File: src/rtl/bsr_block_sequencer.sv
// Per-tile sequencer for the sparse weight-stationary array: walks BSR block descriptors
// through clear / weight load / activation stream / flush and holds the result for the consumer.
module bsr_block_sequencer #(
  parameter int N_ROWS  = 14,
  parameter int N_COLS  = 14,
  parameter int ACT_LEN = 14,
  parameter int WADDR_W = 16,
  parameter int AADDR_W = 16,
  parameter int CNT_W   = 16
) (
  input  logic               clk,
  input  logic               rst,
  input  logic               desc_valid,
  output logic               desc_ready,
  input  logic [WADDR_W-1:0] desc_blk_idx,
  input  logic [AADDR_W-1:0] desc_act_base,
  input  logic               desc_zero,
  input  logic               desc_last,
  output logic               wt_rd_en,
  output logic [WADDR_W-1:0] wt_rd_addr,
  output logic               act_rd_en,
  output logic [AADDR_W-1:0] act_rd_addr,
  output logic               act_flush,
  output logic               load_weight,
  output logic               block_valid,
  output logic               clr,
  output logic               tile_valid,
  input  logic               tile_ack,
  output logic               busy,
  output logic [CNT_W-1:0]   blk_issued,
  output logic [CNT_W-1:0]   blk_skipped
);

  // state  | meaning
  // IDLE   | waiting for a descriptor (only state with desc_ready)
  // CLR    | first block of a tile: clear accumulators
  // SKIP   | all-zero block, nothing sent to the array
  // LOAD   | weight rows fetched and latched, N_ROWS+1 cycles
  // STREAM | activations streamed, then skew/PE pipeline flushed
  // DONE   | tile result held until tile_ack
  typedef enum logic [2:0] {IDLE, CLR, SKIP, LOAD, STREAM, DONE} state_t;

  localparam int FLUSH      = N_ROWS + N_COLS - 2;
  localparam int STREAM_LEN = ACT_LEN + FLUSH + 1;
  localparam int TMR_MAX    = (STREAM_LEN > N_ROWS + 1) ? STREAM_LEN : N_ROWS + 1;
  localparam int TMR_W      = $clog2(TMR_MAX);

  localparam logic [TMR_W-1:0] LOAD_TC   = TMR_W'(N_ROWS);
  localparam logic [TMR_W-1:0] STREAM_TC = TMR_W'(STREAM_LEN - 1);
  localparam logic [TMR_W-1:0] FLUSH_TC  = TMR_W'(FLUSH);

  state_t             state, state_n;
  logic [TMR_W-1:0]   remain, remain_n;
  logic               tile_open, tile_open_n;
  logic               d_zero, d_last;
  logic [WADDR_W-1:0] wt_base, wt_base_sel;
  logic [AADDR_W-1:0] act_base;
  logic               latch, inc_issued, inc_skipped;

  logic               desc_ready_n, busy_n, clr_n, tile_valid_n;
  logic               wt_rd_en_n, load_weight_n, act_rd_en_n, block_valid_n, act_flush_n;
  logic [WADDR_W-1:0] wt_rd_addr_n;
  logic [AADDR_W-1:0] act_rd_addr_n;
  logic [CNT_W-1:0]   blk_issued_n, blk_skipped_n;
  logic               in_load, in_stream;

  always_comb begin
    state_n     = state;
    remain_n    = remain;
    tile_open_n = tile_open;
    latch       = 1'b0;
    inc_issued  = 1'b0;
    inc_skipped = 1'b0;
    unique case (state)
      IDLE: begin
        if (desc_valid && desc_ready) begin
          latch = 1'b1;
          if (!tile_open) begin
            state_n = CLR;
          end else if (desc_zero) begin
            state_n = SKIP;
          end else begin
            state_n  = LOAD;
            remain_n = LOAD_TC;
          end
        end
      end
      CLR: begin
        tile_open_n = 1'b1;
        if (d_zero) begin
          state_n = SKIP;
        end else begin
          state_n  = LOAD;
          remain_n = LOAD_TC;
        end
      end
      SKIP: begin
        inc_skipped = 1'b1;
        state_n     = d_last ? DONE : IDLE;
      end
      LOAD: begin
        if (remain == '0) begin
          state_n  = STREAM;
          remain_n = STREAM_TC;
        end else begin
          remain_n = remain - TMR_W'(1);
        end
      end
      STREAM: begin
        if (remain == '0) begin
          inc_issued = 1'b1;
          state_n    = d_last ? DONE : IDLE;
        end else begin
          remain_n = remain - TMR_W'(1);
        end
      end
      DONE: begin
        if (tile_ack && tile_valid) begin
          state_n     = IDLE;
          tile_open_n = 1'b0;
        end
      end
      default: state_n = IDLE;
    endcase
  end

  // Outputs are registered, so they are decoded from the upcoming state and timer value.
  always_comb begin
    wt_base_sel   = latch ? WADDR_W'(desc_blk_idx * WADDR_W'(N_ROWS)) : wt_base;
    in_load       = (state_n == LOAD);
    in_stream     = (state_n == STREAM);
    desc_ready_n  = (state_n == IDLE);
    busy_n        = (state_n != IDLE);
    clr_n         = (state_n == CLR);
    tile_valid_n  = (state_n == DONE);
    wt_rd_en_n    = in_load && (remain_n != '0);
    load_weight_n = in_load && (remain_n != LOAD_TC);
    act_rd_en_n   = in_stream && (remain_n > FLUSH_TC);
    block_valid_n = in_stream && (remain_n != STREAM_TC);
    act_flush_n   = in_stream && (remain_n < FLUSH_TC);
    wt_rd_addr_n  = '0;
    act_rd_addr_n = '0;
    if (wt_rd_en_n) begin
      wt_rd_addr_n = wt_base_sel + WADDR_W'(LOAD_TC - remain_n);
    end
    if (act_rd_en_n) begin
      act_rd_addr_n = act_base + AADDR_W'(STREAM_TC - remain_n);
    end
    blk_issued_n  = blk_issued;
    blk_skipped_n = blk_skipped;
    if (inc_issued && (blk_issued != '1)) begin
      blk_issued_n = blk_issued + CNT_W'(1);
    end
    if (inc_skipped && (blk_skipped != '1)) begin
      blk_skipped_n = blk_skipped + CNT_W'(1);
    end
  end

  always_ff @(posedge clk or posedge rst) begin
    if (rst) begin
      state       <= IDLE;
      remain      <= '0;
      tile_open   <= 1'b0;
      d_zero      <= 1'b0;
      d_last      <= 1'b0;
      wt_base     <= '0;
      act_base    <= '0;
      desc_ready  <= 1'b0;
      busy        <= 1'b0;
      clr         <= 1'b0;
      tile_valid  <= 1'b0;
      wt_rd_en    <= 1'b0;
      wt_rd_addr  <= '0;
      load_weight <= 1'b0;
      act_rd_en   <= 1'b0;
      act_rd_addr <= '0;
      block_valid <= 1'b0;
      act_flush   <= 1'b0;
      blk_issued  <= '0;
      blk_skipped <= '0;
    end else begin
      state       <= state_n;
      remain      <= remain_n;
      tile_open   <= tile_open_n;
      if (latch) begin
        d_zero   <= desc_zero;
        d_last   <= desc_last;
        wt_base  <= wt_base_sel;
        act_base <= desc_act_base;
      end
      desc_ready  <= desc_ready_n;
      busy        <= busy_n;
      clr         <= clr_n;
      tile_valid  <= tile_valid_n;
      wt_rd_en    <= wt_rd_en_n;
      wt_rd_addr  <= wt_rd_addr_n;
      load_weight <= load_weight_n;
      act_rd_en   <= act_rd_en_n;
      act_rd_addr <= act_rd_addr_n;
      block_valid <= block_valid_n;
      act_flush   <= act_flush_n;
      blk_issued  <= blk_issued_n;
      blk_skipped <= blk_skipped_n;
    end
  end

endmodule

File: config.mk
export PLATFORM = ihp-sg13g2
export DESIGN_NAME = bsr_block_sequencer
export DESIGN_NICKNAME = d
export VERILOG_FILES = /design/src/rtl/bsr_block_sequencer.sv
export SDC_FILE = /design/constraint.sdc
export NUM_CORES = 1
export LEC_CHECK = 0
export BUFFER_PORTS_ARGS = -buffer_cell sg13g2_buf_4
export CORE_ASPECT_RATIO = 2
export CORE_UTILIZATION = 45
export CTS_CLUSTER_DIAMETER = 120
export DETAILED_ROUTE_END_ITERATION = 8
export GPL_TIMING_DRIVEN = 0
export PLACE_DENSITY = 0.65
export REMOVE_ABC_BUFFERS = 1
export SETUP_SLACK_MARGIN = 0.3
export SLEW_MARGIN = 20
export SYNTH_ARGS = -nofsm -noshare
export SYNTH_HDL_FRONTEND = slang
export SYNTH_SLANG_ARGS = --single-unit
File: constraint.sdc
create_clock -name clk -period 3.6 [get_ports clk]
set_clock_uncertainty 0.05 [all_clocks]
set_input_delay 0.72 -clock clk [delete_from_list [all_inputs] [get_ports clk]]
set_output_delay 0.72 -clock clk [all_outputs]
set_load 0.05 [all_outputs]
File: ihp-sg13g2_excerpts/config.mk
# Some lines of ihp-sg13g2/config.mk
# A value set with ?= is a default, which the design's own settings replace.
export DONT_USE_CELLS += \
sg13g2_lgcp_1 \
sg13g2_sighold \
sg13g2_slgcp_1 \
sg13g2_dfrbp_2
export CORE_MARGIN ?= 17.5
export PLACE_DENSITY ?= 0.65
export MIN_ROUTING_LAYER    ?= Metal2
export MAX_ROUTING_LAYER    ?= Metal5
File: ihp-sg13g2_excerpts/tech.lef
# Some lines of ihp-sg13g2/lef/sg13g2_tech.lef
LAYER Metal1
  TYPE ROUTING ;
  DIRECTION HORIZONTAL ;
  PITCH 0.42 ;
  WIDTH 0.16 ;
END Metal1
LAYER Metal2
  TYPE ROUTING ;
  DIRECTION VERTICAL ;
  PITCH 0.48 ;
  WIDTH 0.20 ;
END Metal2
LAYER Metal3
  TYPE ROUTING ;
  DIRECTION HORIZONTAL ;
  PITCH 0.42 ;
  WIDTH 0.20 ;
END Metal3
LAYER Metal4
  TYPE ROUTING ;
  DIRECTION VERTICAL ;
  PITCH 0.48 ;
  WIDTH 0.20 ;
END Metal4
LAYER Metal5
  TYPE ROUTING ;
  DIRECTION HORIZONTAL ;
  PITCH 0.42 ;
  WIDTH 0.20 ;
END Metal5
# Some lines of ihp-sg13g2/lef/sg13g2_stdcell.lef
SITE CoreSite
  CLASS CORE ;
  SIZE 0.48 BY 3.78 ;
END CoreSite
File: ihp-sg13g2_excerpts/setRC.tcl
# Some lines of ihp-sg13g2/setRC.tcl
# Resistance in kohm and capacitance in pF, per um of wire. Final timing uses extracted values instead.
set_layer_rc -layer Metal2 -resistance 2.53519E-03 -capacitance 1.69121E-04
set_layer_rc -layer Metal3 -resistance 1.54329E-03 -capacitance 1.82832E-04
set_layer_rc -layer Metal4 -resistance 6.31424E-04 -capacitance 1.66454E-04
set_layer_rc -layer Metal5 -resistance 6.84051E-04 -capacitance 8.57431E-05
set_wire_rc -signal -resistance 2.07259E-03 -capacitance 1.73072E-04
set_wire_rc -clock -resistance 2.48603E-03 -capacitance 1.44812E-04
File: ihp-sg13g2_excerpts/cells.lib
/* Excerpt of the cell library that the flow read, with its values unchanged. Cells: for some kinds
   of gate, the type with the most instances after synthesis (run 1). Some cells of the worst setup
   path after synthesis (run 1) are included. Some of that path's arcs have their delay table, with
   only the index points near the path's slews and loads. Of an arc's conditions, only those that
   set its delay on the path are kept. Other cells, attributes and tables are omitted. */
/* ihp-sg13g2/lib/sg13g2_stdcell_typ_1p20V_25C.lib */
library (sg13g2_stdcell_typ_1p20V_25C) {
  delay_model : table_lookup;
  capacitive_load_unit (1,pf);
  leakage_power_unit : "1pW";
  time_unit : "1ns";
  voltage_unit : "1V";
  input_threshold_pct_fall : 50;
  input_threshold_pct_rise : 50;
  nom_temperature : 25;
  nom_voltage : 1.2;
  output_threshold_pct_fall : 50;
  output_threshold_pct_rise : 50;
  slew_lower_threshold_pct_fall : 20;
  slew_lower_threshold_pct_rise : 20;
  slew_upper_threshold_pct_fall : 80;
  slew_upper_threshold_pct_rise : 80;
  operating_conditions (sg13g2_stdcell_typ_1p20V_25C) {
    process : 1;
    temperature : 25;
    voltage : 1.2;
  }
  lu_table_template (TIMING_DELAY_7x7ds1) {
    variable_1 : input_net_transition;
    variable_2 : total_output_net_capacitance;
  }
  cell (sg13g2_a22oi_1) {
    area : 10.8486;
    pin (Y) {
      direction : "output";
      function : "!((A1*A2)+(B1*B2))";
      max_capacitance : 0.3;
      timing () {
        related_pin : "A2";
        timing_sense : negative_unate;
        timing_type : combinational;
        when : "(A1 * B1)";
        cell_fall (TIMING_DELAY_7x7ds1) {
          index_1 ("0.0966, 0.174, 0.3294");
          index_2 ("0.001, 0.0234");
          values ( \
            "0.0785711, 0.180684", \
            "0.0991092, 0.213344", \
            "0.128457, 0.267354" \
          );
        }
      }
    }
    pin (A1) {
      direction : "input";
      capacitance : 0.00310361;
    }
    pin (A2) {
      direction : "input";
      capacitance : 0.00309569;
    }
    pin (B1) {
      direction : "input";
      capacitance : 0.00303787;
    }
    pin (B2) {
      direction : "input";
      capacitance : 0.00301539;
    }
  }
  cell (sg13g2_and2_1) {
    area : 9.072;
    pin (X) {
      direction : "output";
      function : "(A*B)";
      max_capacitance : 0.3;
      timing () {
        related_pin : "A";
        timing_sense : positive_unate;
        timing_type : combinational;
        cell_fall (TIMING_DELAY_7x7ds1) {
          index_1 ("0.0186, 0.0966, 0.174");
          index_2 ("0.001, 0.0234");
          values ( \
            "0.0563805, 0.112298", \
            "0.0899375, 0.147249", \
            "0.110853, 0.169767" \
          );
        }
      }
    }
    pin (A) {
      direction : "input";
      capacitance : 0.00254256;
    }
    pin (B) {
      direction : "input";
      capacitance : 0.00253612;
    }
  }
  cell (sg13g2_buf_2) {
    area : 9.072;
    pin (X) {
      direction : "output";
      function : "A";
      max_capacitance : 0.6;
      timing () {
        related_pin : "A";
        timing_sense : positive_unate;
        timing_type : combinational;
        cell_rise (TIMING_DELAY_7x7ds1) {
          index_1 ("0.0186, 0.0966, 0.174");
          index_2 ("0.001, 0.0468, 0.078");
          values ( \
            "0.0560683, 0.126202, 0.169967", \
            "0.0935084, 0.164723, 0.20844", \
            "0.117733, 0.190429, 0.234213" \
          );
        }
      }
    }
    pin (A) {
      direction : "input";
      capacitance : 0.00261926;
    }
  }
  cell (sg13g2_dfrbpq_1) {
    area : 48.9888;
    cell_leakage_power : 510.516;
    pin (Q) {
      direction : "output";
      function : "IQ";
      max_capacitance : 0.3;
    }
    pin (CLK) {
      direction : "input";
      capacitance : 0.00276968;
    }
    pin (D) {
      direction : "input";
      capacitance : 0.00141962;
    }
    pin (RESET_B) {
      direction : "input";
      capacitance : 0.00508666;
    }
    ff (IQ,IQN) {
      clear : "RESET_B'";
      clocked_on : "CLK";
      next_state : "D";
    }
  }
  cell (sg13g2_nand2_1) {
    area : 7.2576;
    cell_leakage_power : 81.2456;
    pin (Y) {
      direction : "output";
      function : "!(A*B)";
      max_capacitance : 0.3;
    }
    pin (A) {
      direction : "input";
      capacitance : 0.00288593;
    }
    pin (B) {
      direction : "input";
      capacitance : 0.00297812;
    }
  }
  cell (sg13g2_nor2_1) {
    area : 7.2576;
    cell_leakage_power : 82.9235;
    pin (Y) {
      direction : "output";
      function : "!(A+B)";
      max_capacitance : 0.3;
    }
    pin (A) {
      direction : "input";
      capacitance : 0.00304068;
    }
    pin (B) {
      direction : "input";
      capacitance : 0.00291906;
    }
  }
  cell (sg13g2_o21ai_1) {
    area : 9.072;
    cell_leakage_power : 126.64;
    pin (Y) {
      direction : "output";
      function : "!((A1+A2)*B1)";
      max_capacitance : 0.3;
      timing () {
        related_pin : "A2";
        timing_sense : negative_unate;
        timing_type : combinational;
        cell_rise (TIMING_DELAY_7x7ds1) {
          index_1 ("0.0186, 0.0966, 0.174");
          index_2 ("0.001, 0.0234, 0.039");
          values ( \
            "0.0584838, 0.216364, 0.323736", \
            "0.0878974, 0.251992, 0.359716", \
            "0.108542, 0.286795, 0.394957" \
          );
        }
      }
    }
    pin (A1) {
      direction : "input";
      capacitance : 0.00337155;
    }
    pin (A2) {
      direction : "input";
      capacitance : 0.0033406;
    }
    pin (B1) {
      direction : "input";
      capacitance : 0.00320963;
    }
  }
  cell (sg13g2_xnor2_1) {
    area : 14.5152;
    cell_leakage_power : 194.767;
    pin (Y) {
      direction : "output";
      function : "!(A^B)";
      max_capacitance : 0.3;
      timing () {
        related_pin : "B";
        timing_sense : non_unate;
        timing_type : combinational;
        cell_fall (TIMING_DELAY_7x7ds1) {
          index_1 ("0.0966, 0.174");
          index_2 ("0.001, 0.0234, 0.039");
          values ( \
            "0.0675306, 0.173567, 0.238452", \
            "0.0833229, 0.204682, 0.272579" \
          );
        }
      }
    }
    pin (A) {
      direction : "input";
      capacitance : 0.00562179;
    }
    pin (B) {
      direction : "input";
      capacitance : 0.00508831;
    }
  }
}
Word level (Yosys, flattened, before mapping)
Cells that the tools add are included.
Storage, ports and cells
  bits in read-only memories: 0
  bits in latches: 0
  RAM bits: 0
  memories kept: 0
  input port bits: 38
  logic and storage cells: 86
  flip-flop bits (word level): 117
Cells by class
  equal/unequal tests: 14
  multiplexer cells: 26
  div/mod/pow operators: 0
  bitwise operators: 0
  add/subtract/negate cells: 7
  shift operators: 0
  magnitude comparators: 2
  multiply operators: 1
  reductions and logical operators: 16
Operators by type and width (count)
  two-way mux 16 bit: 3
  two-way mux 6 bit: 6
  adder 16 x 1 -> 16 bit (second input constant): 2
  adder 16 bit: 2
  inequality test 16 bit (second input constant): 2
  one-hot mux 6 bit (4 select lines): 1
  one-hot mux 3 bit (6 select lines): 1
  multiplier 16 x 3 -> 15 bit (second input constant): 1
  two-way mux 3 bit: 5
  == test 3 bit (second input constant): 4
  == test 3 x 2 -> 1 bit (second input constant): 3
  logical AND 1 bit: 9
  two-way mux 1 bit: 8
  subtractor 4 x 6 -> 7 bit (first input constant): 1
  subtractor 6 x 6 -> 7 bit (first input constant): 1
  == test 3 x 1 -> 1 bit (second input constant): 2
  greater-than comparator 6 x 5 -> 1 bit (second input constant): 1
  logical NOT 3 bit: 2
  logical NOT 6 bit: 1
  < comparator 6 x 5 -> 1 bit (second input constant): 1
  inequality test 6 x 4 -> 1 bit (second input constant): 1
  inequality test 6 bit (second input constant): 1
  nonzero test 6 bit: 1
  subtractor 6 x 1 -> 6 bit (second input constant): 1
  other kinds (6): 6

Logic depth before layout (Yosys ltp)
Gate-level depths: netlist (run 1).
  word-level depth: 7
  gate-level depth with buffers: 19
  gate-level depth less buffers: 14

Worst setup path before layout (run 1)
Ideal clock, no wire load.
  path type: input-to-reg
  from: input port desc_blk_idx[5]
  to: register wt_rd_addr[15]
  library setup time: 0.118 ns
  data arrival time: 2.661 ns
  stages: 15
  path slack: 0.771 ns
  data required time: 3.432 ns
  cell sequence: buf_2 -> mux2_1 -> a22oi_1 -> nand4_1 -> a21oi_1 -> buf_2 -> a221oi_1 -> nor4_2 -> a22oi_1 -> and2_1 -> a221oi_1 -> xnor2_1 -> o21ai_1 -> mux2_1 -> mux2_1
Between the ends
  cells in the longest elaborated chain, start to end: 4
RTL lines
  start: declaration: line 15  | input logic [WADDR_W-1:0] desc_blk_idx,
  multiplier 16 x 3 -> 15 bit: line 129  | wt_base_sel = latch ? WADDR_W'(desc_blk_idx * WADDR_W'(N_ROWS)) : wt_base;
  two-way mux 16 bit: line 129
  adder 16 bit: line 144  | wt_rd_addr_n = wt_base_sel + WADDR_W'(LOAD_TC - remain_n);
  two-way mux 16 bit: line 143  | if (wt_rd_en_n) begin
  via wt_rd_addr_n[15]: line 62  | logic [WADDR_W-1:0] wt_rd_addr_n;
  end signal: assignment: line 196  | wt_rd_addr <= wt_rd_addr_n;
  end: declaration: line 20  | output logic [WADDR_W-1:0] wt_rd_addr,
The timed path passes the listed nets, and every way through them passes these cells.
A chain may end at the register's enable or synchronous reset.

Worst setup path in the final report (run 1)
  from: input port desc_blk_idx[6]
  to: register wt_rd_addr[15]
Same word-level chain as after synthesis.

Use of the excerpt's cells after synthesis (run 1)
Instances and area
  dfrbpq_1: count 117, area of all instances 5731.7 µm²
  nor2_1: count 88, area of all instances 638.7 µm²
  o21ai_1: count 85, area of all instances 771.1 µm²
  nand2_1: count 82, area of all instances 595.1 µm²
  xnor2_1: count 70, area of all instances 1016.1 µm²
  and2_1: count 25, area of all instances 226.8 µm²
  a22oi_1: count 20, area of all instances 217.0 µm²
  buf_2: count 14, area of all instances 127.0 µm²
  types not in the excerpt (30): count 397, area of all instances 4193.1 µm²
  total: count 898, area of all instances 13516.5 µm²

Cell delays on the worst setup path before layout (run 1)
Ideal clock, no wire load.
Start of the path
  path type: input-to-reg
  arrival at the input port: 0.7200 ns
Arc by arc
  buf_2: arc A to X, edges rise to rise, input slew 0.0000 ns, output load 0.0292 pF, arc delay 0.0902 ns, arrival at the output 0.8102 ns
  mux2_1: arc S to X, edges rise to fall, input slew 0.0694 ns, output load 0.0030 pF, arc delay 0.1664 ns, arrival at the output 0.9766 ns
  a22oi_1: arc A2 to Y, edges fall to rise, input slew 0.0366 ns, output load 0.0114 pF, arc delay 0.1294 ns, arrival at the output 1.1060 ns
  nand4_1: arc A to Y, edges rise to fall, input slew 0.1342 ns, output load 0.0058 pF, arc delay 0.1334 ns, arrival at the output 1.2394 ns
  a21oi_1: arc A2 to Y, edges fall to rise, input slew 0.1159 ns, output load 0.0027 pF, arc delay 0.0977 ns, arrival at the output 1.3370 ns
  buf_2: arc A to X, edges rise to rise, input slew 0.0581 ns, output load 0.0294 pF, arc delay 0.1189 ns, arrival at the output 1.4560 ns
  a221oi_1: arc A1 to Y, edges rise to fall, input slew 0.0711 ns, output load 0.0056 pF, arc delay 0.0972 ns, arrival at the output 1.5532 ns
  nor4_2: arc C to Y, edges fall to rise, input slew 0.0868 ns, output load 0.0126 pF, arc delay 0.1825 ns, arrival at the output 1.7357 ns
  a22oi_1: arc A2 to Y, edges rise to fall, input slew 0.1704 ns, output load 0.0057 pF, arc delay 0.1218 ns, arrival at the output 1.8574 ns
  and2_1: arc A to X, edges fall to fall, input slew 0.0758 ns, output load 0.0030 pF, arc delay 0.0859 ns, arrival at the output 1.9434 ns
  a221oi_1: arc A2 to Y, edges fall to rise, input slew 0.0223 ns, output load 0.0051 pF, arc delay 0.1567 ns, arrival at the output 2.1001 ns
  xnor2_1: arc B to Y, edges rise to fall, input slew 0.1341 ns, output load 0.0032 pF, arc delay 0.0861 ns, arrival at the output 2.1862 ns
  o21ai_1: arc A2 to Y, edges fall to rise, input slew 0.0433 ns, output load 0.0122 pF, arc delay 0.1474 ns, arrival at the output 2.3336 ns
  mux2_1: arc S to X, edges rise to fall, input slew 0.1587 ns, output load 0.0050 pF, arc delay 0.2008 ns, arrival at the output 2.5344 ns
  mux2_1: arc S to X, edges fall to rise, input slew 0.0414 ns, output load 0.0014 pF, arc delay 0.1265 ns, arrival at the output 2.6610 ns
At the end point
  data arrival time: 2.6610 ns
  data required time: 3.4323 ns
  path slack: 0.7713 ns

==> impl_metrics.tcl, run 1 <==
set metrics [dict create \
    ys_seq_elements 117 \
    hp-class "reg2reg" \
    dieArea_mm2 0.0441 \
    worstSkewPairLatency_ns 0.37 \
    grt_pass1_vias 6605 \
    synthSimpleGateAreaFrac 0.236 \
    final_cell_mix "dfrbpq_1, buf_4, nor2_1" \
    violations "max-fanout violations" \
    crit_buf_inv 6 \
    h-tree-depth 5 \
    n_fill_cell 1607 \
    die_h_um 280 \
    cp-start-kind "primary input" \
    seqPwrFrac 0.374 \
    synth-main-ff-cell "dfrbpq_1" \
    cts.hold.buffers_added 0 \
    ys_seq_area_frac 0.424 \
    reg2reg_slack_ns 0.60 \
    p_sw_uw 1990 \
    routed_via_density 6.35 \
    fin_tns_setup_ns 0 \
    power.internal_uw 4430 \
    dp_worst_setup_slack_ns -0.234 \
    routed_wl_mm 28.5 \
    drc_errors 0 \
    cts.sinks 117 \
    core-area_mm2 0.0295 \
    synthCells 898 \
    synth.distinct_cells 38 \
    r2r_cells 16 \
    leakagePower_uw 0.918 \
    r2r_start "state[1]$_DFF_PP0_" \
    wl_per_cell_um 26.5 \
    required_ns 3.80 \
    setup_ws_ns 0.384 \
    layout_commonest_cell "dfrbpq_1" \
    hpwl_mm 22.7 \
    worstPathArrival_ns 3.41 \
    criticalPathCategory "in2reg" \
    vias 6845 \
    finalSetupViolations 0 \
    first_iter_violations 520 \
    crit_slowest_cell "nor4_2" \
    firstDrtPassIters 5 \
    slowest_delay_ns 0.23 \
    clock_tree.buffer_depth 3 \
    drv_cap 0 \
    grt_max_degree 17 \
    cts_tree "done" \
    ys.warnings.count 1 \
    crit_path_cell_trace "buf_4 -> buf_1 -> buf_1 -> inv_1 -> buf_1 -> a21o_1 -> a221oi_1 -> buf_2 -> and3_1 -> a221oi_1 -> nor4_2 -> a21oi_1 -> or2_1 -> a221oi_1 -> xnor2_1 -> o21ai_1 -> mux2_1 -> mux2_1" \
    antenna_left 0 \
    synth.top_cell.area_share 0.424 \
    synth_top_area_cell "dfrbpq_1" \
    synthMuxAreaShare 0.0337 \
    num_io_pins 111 \
    fin_crit_sh 0.893 \
    start_util 0.458 \
    synth_compound_area_frac 0.145 \
    slew_headroom 0.834 \
    critPathCapture "wt_rd_addr[15]$_DFF_PP0_" \
    finalHoldViolCount 0 \
    min_period_ns 3.22 \
    taps 0 \
    syn_to_final_growth_pct 23.4 \
    whs_path_depth 1 \
    place.gp.congestion 0.507 \
    pwr_density_cell_mw_per_mm2 385 \
    path_clk_slew_ns 0.02 \
    grt_antenna_before_repair 0 \
    finalMaxSlewViolations 0 \
    nets 1107 \
    crit_path_start "desc_blk_idx[6]" \
    num_rows 64 \
    grt_first_pass_wirelength_mm 44.6 \
    rr_endpoint "act_rd_addr[15]$_DFF_PP0_" \
    drive_above_1_share 0.171 \
    io_buffers 109 \
    cts_root_buffer "buf_8" \
    end_kind "flip-flop" \
    numCtsBuffers 49 \
    cp.depth 18 \
    vdd_drop_max_uv 9330 \
    path_max_fanout 8 \
    comb_power_share 0.341 \
    status "finished with violations" \
    synth_area_mm2 0.0135 \
    pwr-share-clk 0.285 \
    placed_area_mm2 0.0150 \
    switching_share 0.310 \
    rsz0062_at_grt "true" \
    antenna_cells 0 \
    die-width_um 158 \
    synth_comb_area_leader "simple AND/OR/NAND/NOR gates" \
    crit_family "compound AO/OA/AOI/OAI gates" \
    synth.avg_cell_area_um2 15.1 \
    drv_fanout 1 \
    worst_slew_pin_slew_ns 0.416 \
    grt_overflow 0 \
    fmax_ghz 0.311 \
    synthXorXnorAreaFrac 0.0945 \
    yosys-top-cells-area "dfrbpq_1, xnor2_1, o21ai_1" \
    track_usage 0.0881 \
    stdcell_area_mm2 0.0167 \
]
per-layer routing:
metal   GRT usage  wire length (µm)  share of wire
Metal2      0.246             16000           0.56
Metal3      0.113             10800           0.38
Metal4    0.00711              1820          0.064
Metal5          0                17        0.00060
worst min-delay path by stage:
stage               slack [ns]                   startpoint                           to
detailed placement        0.24  blk_skipped[14]$_DFFE_PP0P_  blk_skipped[14]$_DFFE_PP0P_
floorplan                 0.21        tile_open$_DFFE_PP0P_                clr$_DFF_PP0_
global placement          0.23    blk_issued[7]$_DFFE_PP0P_    blk_issued[7]$_DFFE_PP0P_
CTS                       0.25  blk_skipped[14]$_DFFE_PP0P_  blk_skipped[14]$_DFFE_PP0P_
finish                    0.24   blk_issued[12]$_DFFE_PP0P_   blk_issued[12]$_DFFE_PP0P_
global route              0.26  blk_skipped[14]$_DFFE_PP0P_  blk_skipped[14]$_DFFE_PP0P_
synth_stat cells (16+ instances only):
library cell / n
dfrbpq_1: 117
nor2_1: 88
o21ai_1: 85
nand2_1: 82
xnor2_1: 70
buf_1: 57
a21oi_1: 50
inv_1: 45
nand3_1: 30
and2_1: 25
mux2_1: 23
a221oi_1: 21
a22oi_1: 20
nand2b_1: 18
xor2_1: 18
nand4_1: 17
and4_1: 16
layout make-up:
| cell class | count | area, µm² | area share |
|---|---|---|---|
| Clock inverter | 11 | 59.9 | 0.00359 |
| Clock buffer | 49 | 1500 | 0.0901 |
| Sequential cell | 117 | 5730 | 0.343 |
| Inverter | 48 | 270 | 0.0162 |
| Timing Repair Buffer | 197 | 2240 | 0.134 |
| Multi-Input combinational cell | 656 | 6880 | 0.413 |
registers in the layout, summed over array words and instances (netlist names), 3 cells and up:
register     count
act_base        16
act_rd_addr     16
blk_issued      16
blk_skipped     16
remain           6
state            3
wt_base         16
wt_rd_addr      16
worst reg2reg max path, stage by stage (launching register included):
cell and delay (ns):
dfrbpq_1 0.18, buf_1 0.14, or2_1 0.15, o21ai_1 0.25
a21oi_1 0.14, o21ai_1 0.22, buf_1 0.23, buf_1 0.22
nand3b_1 0.13, a221oi_1 0.09, o21ai_1 0.13, a221oi_1 0.10
buf_2 0.12, nor2_1 0.25, nand2_1 0.17, o21ai_1 0.14
mux2_1 0.18
power by group through the flow:
stage	clock network (µW)	registers, µW	logic [µW]
finish	1830	2400	2190
global route	1930	2430	2400
CTS	1850	2410	2180
detailed placement	0	2410	2160
global placement	0	2450	2060
floorplan	0	2580	1370
cells by family after synthesis:
| group | count (synthesis) |
|---|---|
| compound gates | 192 |
| flops | 117 |
| xor+xnor | 88 |
| buf+inv | 125 |
| mux | 24 |
| simple gates | 352 |
stage by stage:
stage / std cells / total power (µW) / util / hold WS (ns)
after floorplan: 821 / 3950 / - / 0.211
after global placement: 930 / 4510 / 0.490 / 0.233
after detailed placement: 1008 / 4580 / 0.510 / 0.241
after CTS: 1072 / 6430 / 0.564 / 0.247
after global routing: 1078 / 6760 / 0.566 / 0.256
final: 1078 / 6420 / 0.566 / 0.242
repair_timing:
| item | in CTS | in global routing |
|---|---|---|
| endpoints found under the setup margin | 2 | 9 |
| pin swaps | 4 | 3 |
| setup buffers | 4 | 6 |
| resized for setup | 2 | 3 |
Note: power is estimated with default switching activity, not from simulation.
==> inputs of run 2 (changes only) <==
--- a/config.mk
+++ b/config.mk
@@ -5,6 +5,7 @@
 export SDC_FILE = /design/constraint.sdc
 export NUM_CORES = 1
 export LEC_CHECK = 0
+export ABC_AREA = 1
 export BUFFER_PORTS_ARGS = -buffer_cell sg13g2_buf_4
 export CORE_ASPECT_RATIO = 2
 export CORE_UTILIZATION = 45
==> run 2 against run 1 <==
The run still ends with max-fanout violations unresolved. Clock power is essentially flat. Sequential power is essentially flat. First-iteration DRC count shrank 52%. Setup slack gained 0.15 ns. Largest cell class is now registers. Critical path type unchanged.
==> impl_metrics.tcl, run 2 <==
set metrics [dict create \
    h-tree-depth 5 \
    io_buffers 109 \
    drv_fanout 1 \
    required_ns 3.79 \
    synth_area_mm2 0.0121 \
    syn_to_final_growth_pct 27.3 \
    cts_root_buffer "buf_8" \
    ys_seq_elements 117 \
    ys.warnings.count 1 \
    place.gp.congestion 0.481 \
    wirelength_metal2_mm 13.1 \
    multi_input_area_mm2 0.00561 \
    synth.avg_cell_area_um2 14.9 \
    path_max_fanout 8 \
    layout_commonest_cell "nand2_1" \
    crit_path_start "desc_valid" \
    power.internal_uw 4590 \
    vias 5606 \
    cts_tree "done" \
    comb_power_share 0.375 \
    grt_pass1_vias 5454 \
    dp_worst_setup_slack_ns -0.162 \
    rr_endpoint "act_rd_addr[15]$_DFF_PP0_" \
    slew_headroom 0.882 \
    routed_wl_mm 22.9 \
    drive_above_1_share 0.201 \
    cp-start-kind "primary input" \
    rsz0062_at_grt "false" \
    nets 1040 \
    wl_per_cell_um 22.7 \
    yosys-top-cells-area "dfrbpq_1, nand2_1, xnor2_1" \
    wl_metal4_um 822 \
    start_util 0.454 \
    crit_slowest_cell "nor3_2" \
    synth_top_area_cell "dfrbpq_1" \
    final_cell_mix "nand2_1, dfrbpq_1, buf_4" \
    wl_metal3_mm 9.03 \
    criticalPathCategory "in2reg" \
    num_rows 61 \
    track_usage 0.0767 \
    drc_errors 0 \
    ys_seq_area_frac 0.473 \
    seq_area_mm2 0.00573 \
    fin_tns_setup_ns 0 \
    finalHoldViolCount 0 \
    dieArea_mm2 0.0403 \
    grt_antenna_before_repair 0 \
    synth.top_cell.area_share 0.473 \
    status "finished with violations" \
    die-width_um 151 \
    n_fill_cell 1473 \
    grt_max_degree 17 \
    cts.sinks 117 \
    yosys-top-cells-count "nand2_1, dfrbpq_1, inv_1, nor2_1, o21ai_1" \
    worstPathArrival_ns 3.26 \
    first_iter_violations 248 \
    violations "max-fanout violations" \
    min_period_ns 3.06 \
    fin_crit_sh 0.851 \
    routed_via_density 5.55 \
    pwr_density_cell_mw_per_mm2 443 \
    slowest_delay_ns 0.16 \
    worst_slew_pin_slew_ns 0.297 \
    leakagePower_uw 0.808 \
    grt_first_pass_wirelength_mm 35.1 \
    taps 0 \
    vdd_drop_max_uv 9470 \
    firstDrtPassIters 4 \
    drv_cap 0 \
    antenna_cells 0 \
    synth.distinct_cells 35 \
    clock_tree.buffer_depth 3 \
    reg2reg_slack_ns 0.65 \
    finalMaxSlewViolations 0 \
    core-area_mm2 0.0267 \
    finalSetupViolations 0 \
    die_h_um 267 \
    antenna_left 0 \
    synth-main-ff-cell "dfrbpq_1" \
    r2r_cells 29 \
    holdPathEnd "wt_base[0]$_DFFE_PP0P_" \
    end_kind "flip-flop" \
    whs_path_depth 1 \
    synth_most_common_cell "nand2_1" \
    synthCells 812 \
    seqPwrFrac 0.354 \
    hp-class "reg2reg" \
    fmax_ghz 0.326 \
    switching_share 0.328 \
    numCtsBuffers 49 \
    hp-start "wt_base[0]$_DFFE_PP0P_" \
    grt_overflow 0 \
    p_sw_uw 2240 \
    num_io_pins 111 \
    setup_ws_ns 0.536 \
    hpwl_mm 17.9 \
    crit_top_cell "nand2_2" \
    r2r_start "remain[1]$_DFF_PP0_" \
    path_clk_slew_ns 0.02 \
    pwr-share-clk 0.270 \
    worstSkewPairLatency_ns 0.36 \
]
-- run 2: cells by family (layout without fill, tap and decap cells) --
family,Yosys count,in the layout,synth area share
AOI/OAI and AO/OA,115,115,0.0904
xor gates and xnor gates,78,78,0.0934
buffers and inverters,117,316,0.0644
DFF,117,117,0.473
muxes,15,15,0.0225
and+or+nand+nor,370,370,0.256
-- run 2: final cells by class --
class / count / share of cell area
Clock buffer: 49 / 0.0975
Multi-Input combinational cell: 578 / 0.364
Inverter: 97 / 0.0360
Sequential cell: 117 / 0.372
Clock inverter: 11 / 0.00388
Timing Repair Buffer: 159 / 0.127
-- run 2: power groups by stage --
stage / Combinational [µW] / Sequential (µW) / Clock, µW
floorplan: 1660 / 2640 / 0
global placement: 2420 / 2450 / 0
detailed placement: 2490 / 2430 / 0
CTS: 2510 / 2420 / 1860
global route: 2840 / 2450 / 1940
finish: 2560 / 2420 / 1840
-- run 2: layer usage --
layer / GRT usage / part of all wire
Metal5: 0 / 0
Metal4: 0 / 0.036
Metal3: 0.108 / 0.39
Metal2: 0.207 / 0.57
-- run 2: worst max-delay path, delay by kind of cell --
family                 cells  cell delay [ns]
and+or+nand+nor           21             1.70
buffers and inverters      7             0.62
AOI/OAI and AO/OA          2             0.21
-- run 2: repair_timing --
| action | in CTS | in global routing |
|---|---|---|
| setup buffers | 1 | 11 |
| resized for setup | 2 | 6 |
| setup endpoints to repair | 3 | 8 |
| hold buffers | 0 | 0 |
| pin swaps | 1 | 6 |
-- run 2: through the flow --
stage	total power (µW)	cells	hold slack, ns	area (µm²)	util
3_5_place_dp	4920	939	0.231	13700	0.515
4_1_cts	6800	1000	0.241	15300	0.574
3_3_place_gp	4860	901	0.231	13500	0.505
5_1_grt	7230	1011	0.253	15400	0.578
6_report	6830	1011	0.239	15400	0.578
2_1_floorplan	4290	792	0.205	11900	-
-- run 2: worst max-delay path by stage --
stage,endpoint
2_1_floorplan,wt_rd_addr[15]$_DFF_PP0_
3_3_place_gp,wt_rd_addr[4]$_DFF_PP0_
3_5_place_dp,wt_rd_addr[14]$_DFF_PP0_
4_1_cts,act_rd_addr[15]$_DFF_PP0_
5_1_grt,act_rd_addr[15]$_DFF_PP0_
6_report,act_rd_addr[15]$_DFF_PP0_
==> inputs of run 3 (changes only) <==
--- a/config.mk
+++ b/config.mk
@@ -13,6 +13,7 @@
 export DETAILED_ROUTE_END_ITERATION = 8
 export GPL_TIMING_DRIVEN = 0
 export PLACE_DENSITY = 0.65
+export RECOVER_POWER = 50
 export REMOVE_ABC_BUFFERS = 1
 export SETUP_SLACK_MARGIN = 0.3
 export SLEW_MARGIN = 20
==> run 3 against run 2 <==
Die area unchanged. Sequential power about the same. Non-clock buffer count unchanged. Maximum frequency decreased by 3.9%. Via count decreased by 0.37%. The run still ends with max-fanout violations unresolved. First-iteration DRC count decreased by 3.6%. Final area decreased by 1.0%. Critical path type unchanged. Largest power group unchanged. Combinational power about the same.
==> impl_metrics.tcl, run 3 (synthesis results as in run 2) <==
set metrics [dict create \
    status "finished with violations" \
    violations "max-fanout violations" \
    core-area_mm2 0.0267 \
    place.gp.congestion 0.481 \
    num_io_pins 111 \
    rsz0062_at_grt "false" \
    die-width_um 151 \
    drv_cap 0 \
    hp-class "reg2reg" \
    stdcell_area_mm2 0.0153 \
    nets 1040 \
    critPathCapture "act_rd_addr[15]$_DFF_PP0_" \
    hp-start "wt_base[0]$_DFFE_PP0P_" \
    path_clk_slew_ns 0.02 \
    cts_root_buffer "buf_8" \
    end_kind "flip-flop" \
    worstSkewPairLatency_ns 0.36 \
    drv_fanout 1 \
    drive_above_1_share 0.176 \
    reg2reg_slack_ns 0.48 \
    dieArea_mm2 0.0403 \
    crit_path_start "desc_valid" \
    path_max_fanout 8 \
    wl_per_cell_um 22.7 \
    fin_crit_sh 0.886 \
    rr_endpoint "act_rd_addr[15]$_DFF_PP0_" \
    slowest_delay_ns 0.17 \
    criticalPathCategory "in2reg" \
    fmax_ghz 0.313 \
    r2r_start "remain[0]$_DFF_PP0_" \
    grt_overflow 0 \
    required_ns 3.79 \
    hold_ws_ns 0.239 \
    routed_via_density 5.52 \
    io_buffers 109 \
    taps 0 \
    layout_commonest_cell "nand2_1" \
    pwr_density_cell_mw_per_mm2 445 \
    routed_wl_mm 23.0 \
    h-tree-depth 5 \
    cts_tree "done" \
    num_rows 61 \
    crit_buf_inv 7 \
    crit_top_cell "nand2_2" \
    finalHoldViolCount 0 \
    hpwl_mm 17.9 \
    antenna_cells 0 \
    syn_to_final_growth_pct 26.0 \
    grt_max_degree 17 \
    crit_slowest_cell "dlygate4sd2_1" \
    r2r_cells 28 \
    grt_first_pass_wirelength_mm 35.1 \
    leakagePower_uw 0.811 \
    antenna_left 0 \
    first_iter_violations 239 \
    vias 5585 \
    fin_tns_setup_ns 0 \
    die_h_um 267 \
    cp-start-kind "primary input" \
    track_usage 0.0767 \
    grt_antenna_before_repair 0 \
    n_fill_cell 1490 \
    start_util 0.454 \
    crit_family "simple AND/OR/NAND/NOR gates" \
    clock_tree.buffer_depth 3 \
    firstDrtPassIters 4 \
    slew_headroom 0.876 \
    final_cell_mix "nand2_1, dfrbpq_1, inv_1" \
    cts.sinks 117 \
    finalSetupViolations 0 \
    grt_pass1_vias 5454 \
    drc_errors 0 \
    numCtsBuffers 49 \
    vdd_drop_max_uv 9470 \
    worstPathArrival_ns 3.38 \
    finalMaxSlewViolations 0 \
    cp.depth 30 \
    worst_slew_pin_slew_ns 0.311 \
    placed_area_mm2 0.0137 \
    min_period_ns 3.19 \
]
run 3: report_power, final:
group	total, µW	switching (µW)	internal [µW]
sequential	2410	136	2280
clock	1850	523	1320
combinational	2530	1580	951
run 3: timing repair:
item                       in CTS  in global routing
setup buffers                   1                 11
gates resized for setup         2                  6
pin swaps                       1                  6
setup endpoints to repair       3                  8
hold buffers                    0                  0
run 3: cell type report:
cell class              instances  area [µm²]  share of cell area
flip-flops and latches        117        5730               0.375
multi-input cells             578        5590               0.366
repair buffers                159        1830               0.120
clock buffers                  49        1500              0.0985
inverters                      97         555              0.0364
clock inverters                11        59.9             0.00392
run 3: how the worst min path moves through the flow:
stage,endpoint,depth (start not counted)
2_1_floorplan,clr$_DFF_PP0_,1
3_3_place_gp,wt_base[0]$_DFFE_PP0P_,1
3_5_place_dp,clr$_DFF_PP0_,1
4_1_cts,wt_base[0]$_DFFE_PP0P_,1
5_1_grt,blk_issued[12]$_DFFE_PP0P_,1
6_report,wt_base[0]$_DFFE_PP0P_,1
run 3: metrics by stage:
step                total power [µW]  utilization  cells  setup slack [ns]
floorplan                       4290            -    792           -0.0105
global placement                4860        0.505    901             -1.25
detailed placement              4920        0.515    939            -0.162
CTS                             6800        0.574   1000             0.329
global route                    7180        0.572   1011             0.172
finish                          6790        0.572   1011             0.410
run 3: metal layers:
metal | share of wire | global-route usage | wire length (µm) | up-vias
Metal1 | - | - | - | 3074
Metal2 | 0.59 | 0.207 | 13500 | 2420
Metal3 | 0.39 | 0.108 | 8960 | 87
Metal4 | 0.021 | 0 | 479 | 4
Metal5 | 0.00096 | 0 | 22 | -
run 3: worst reg2reg max path: cells and delay by family (launching register included):
| kind | cells | stage delay (ns) |
|---|---|---|
| simple gates | 19 | 1.78 |
| flops | 1 | 0.22 |
| buf+inv | 5 | 0.50 |
| compound gates | 4 | 0.46 |
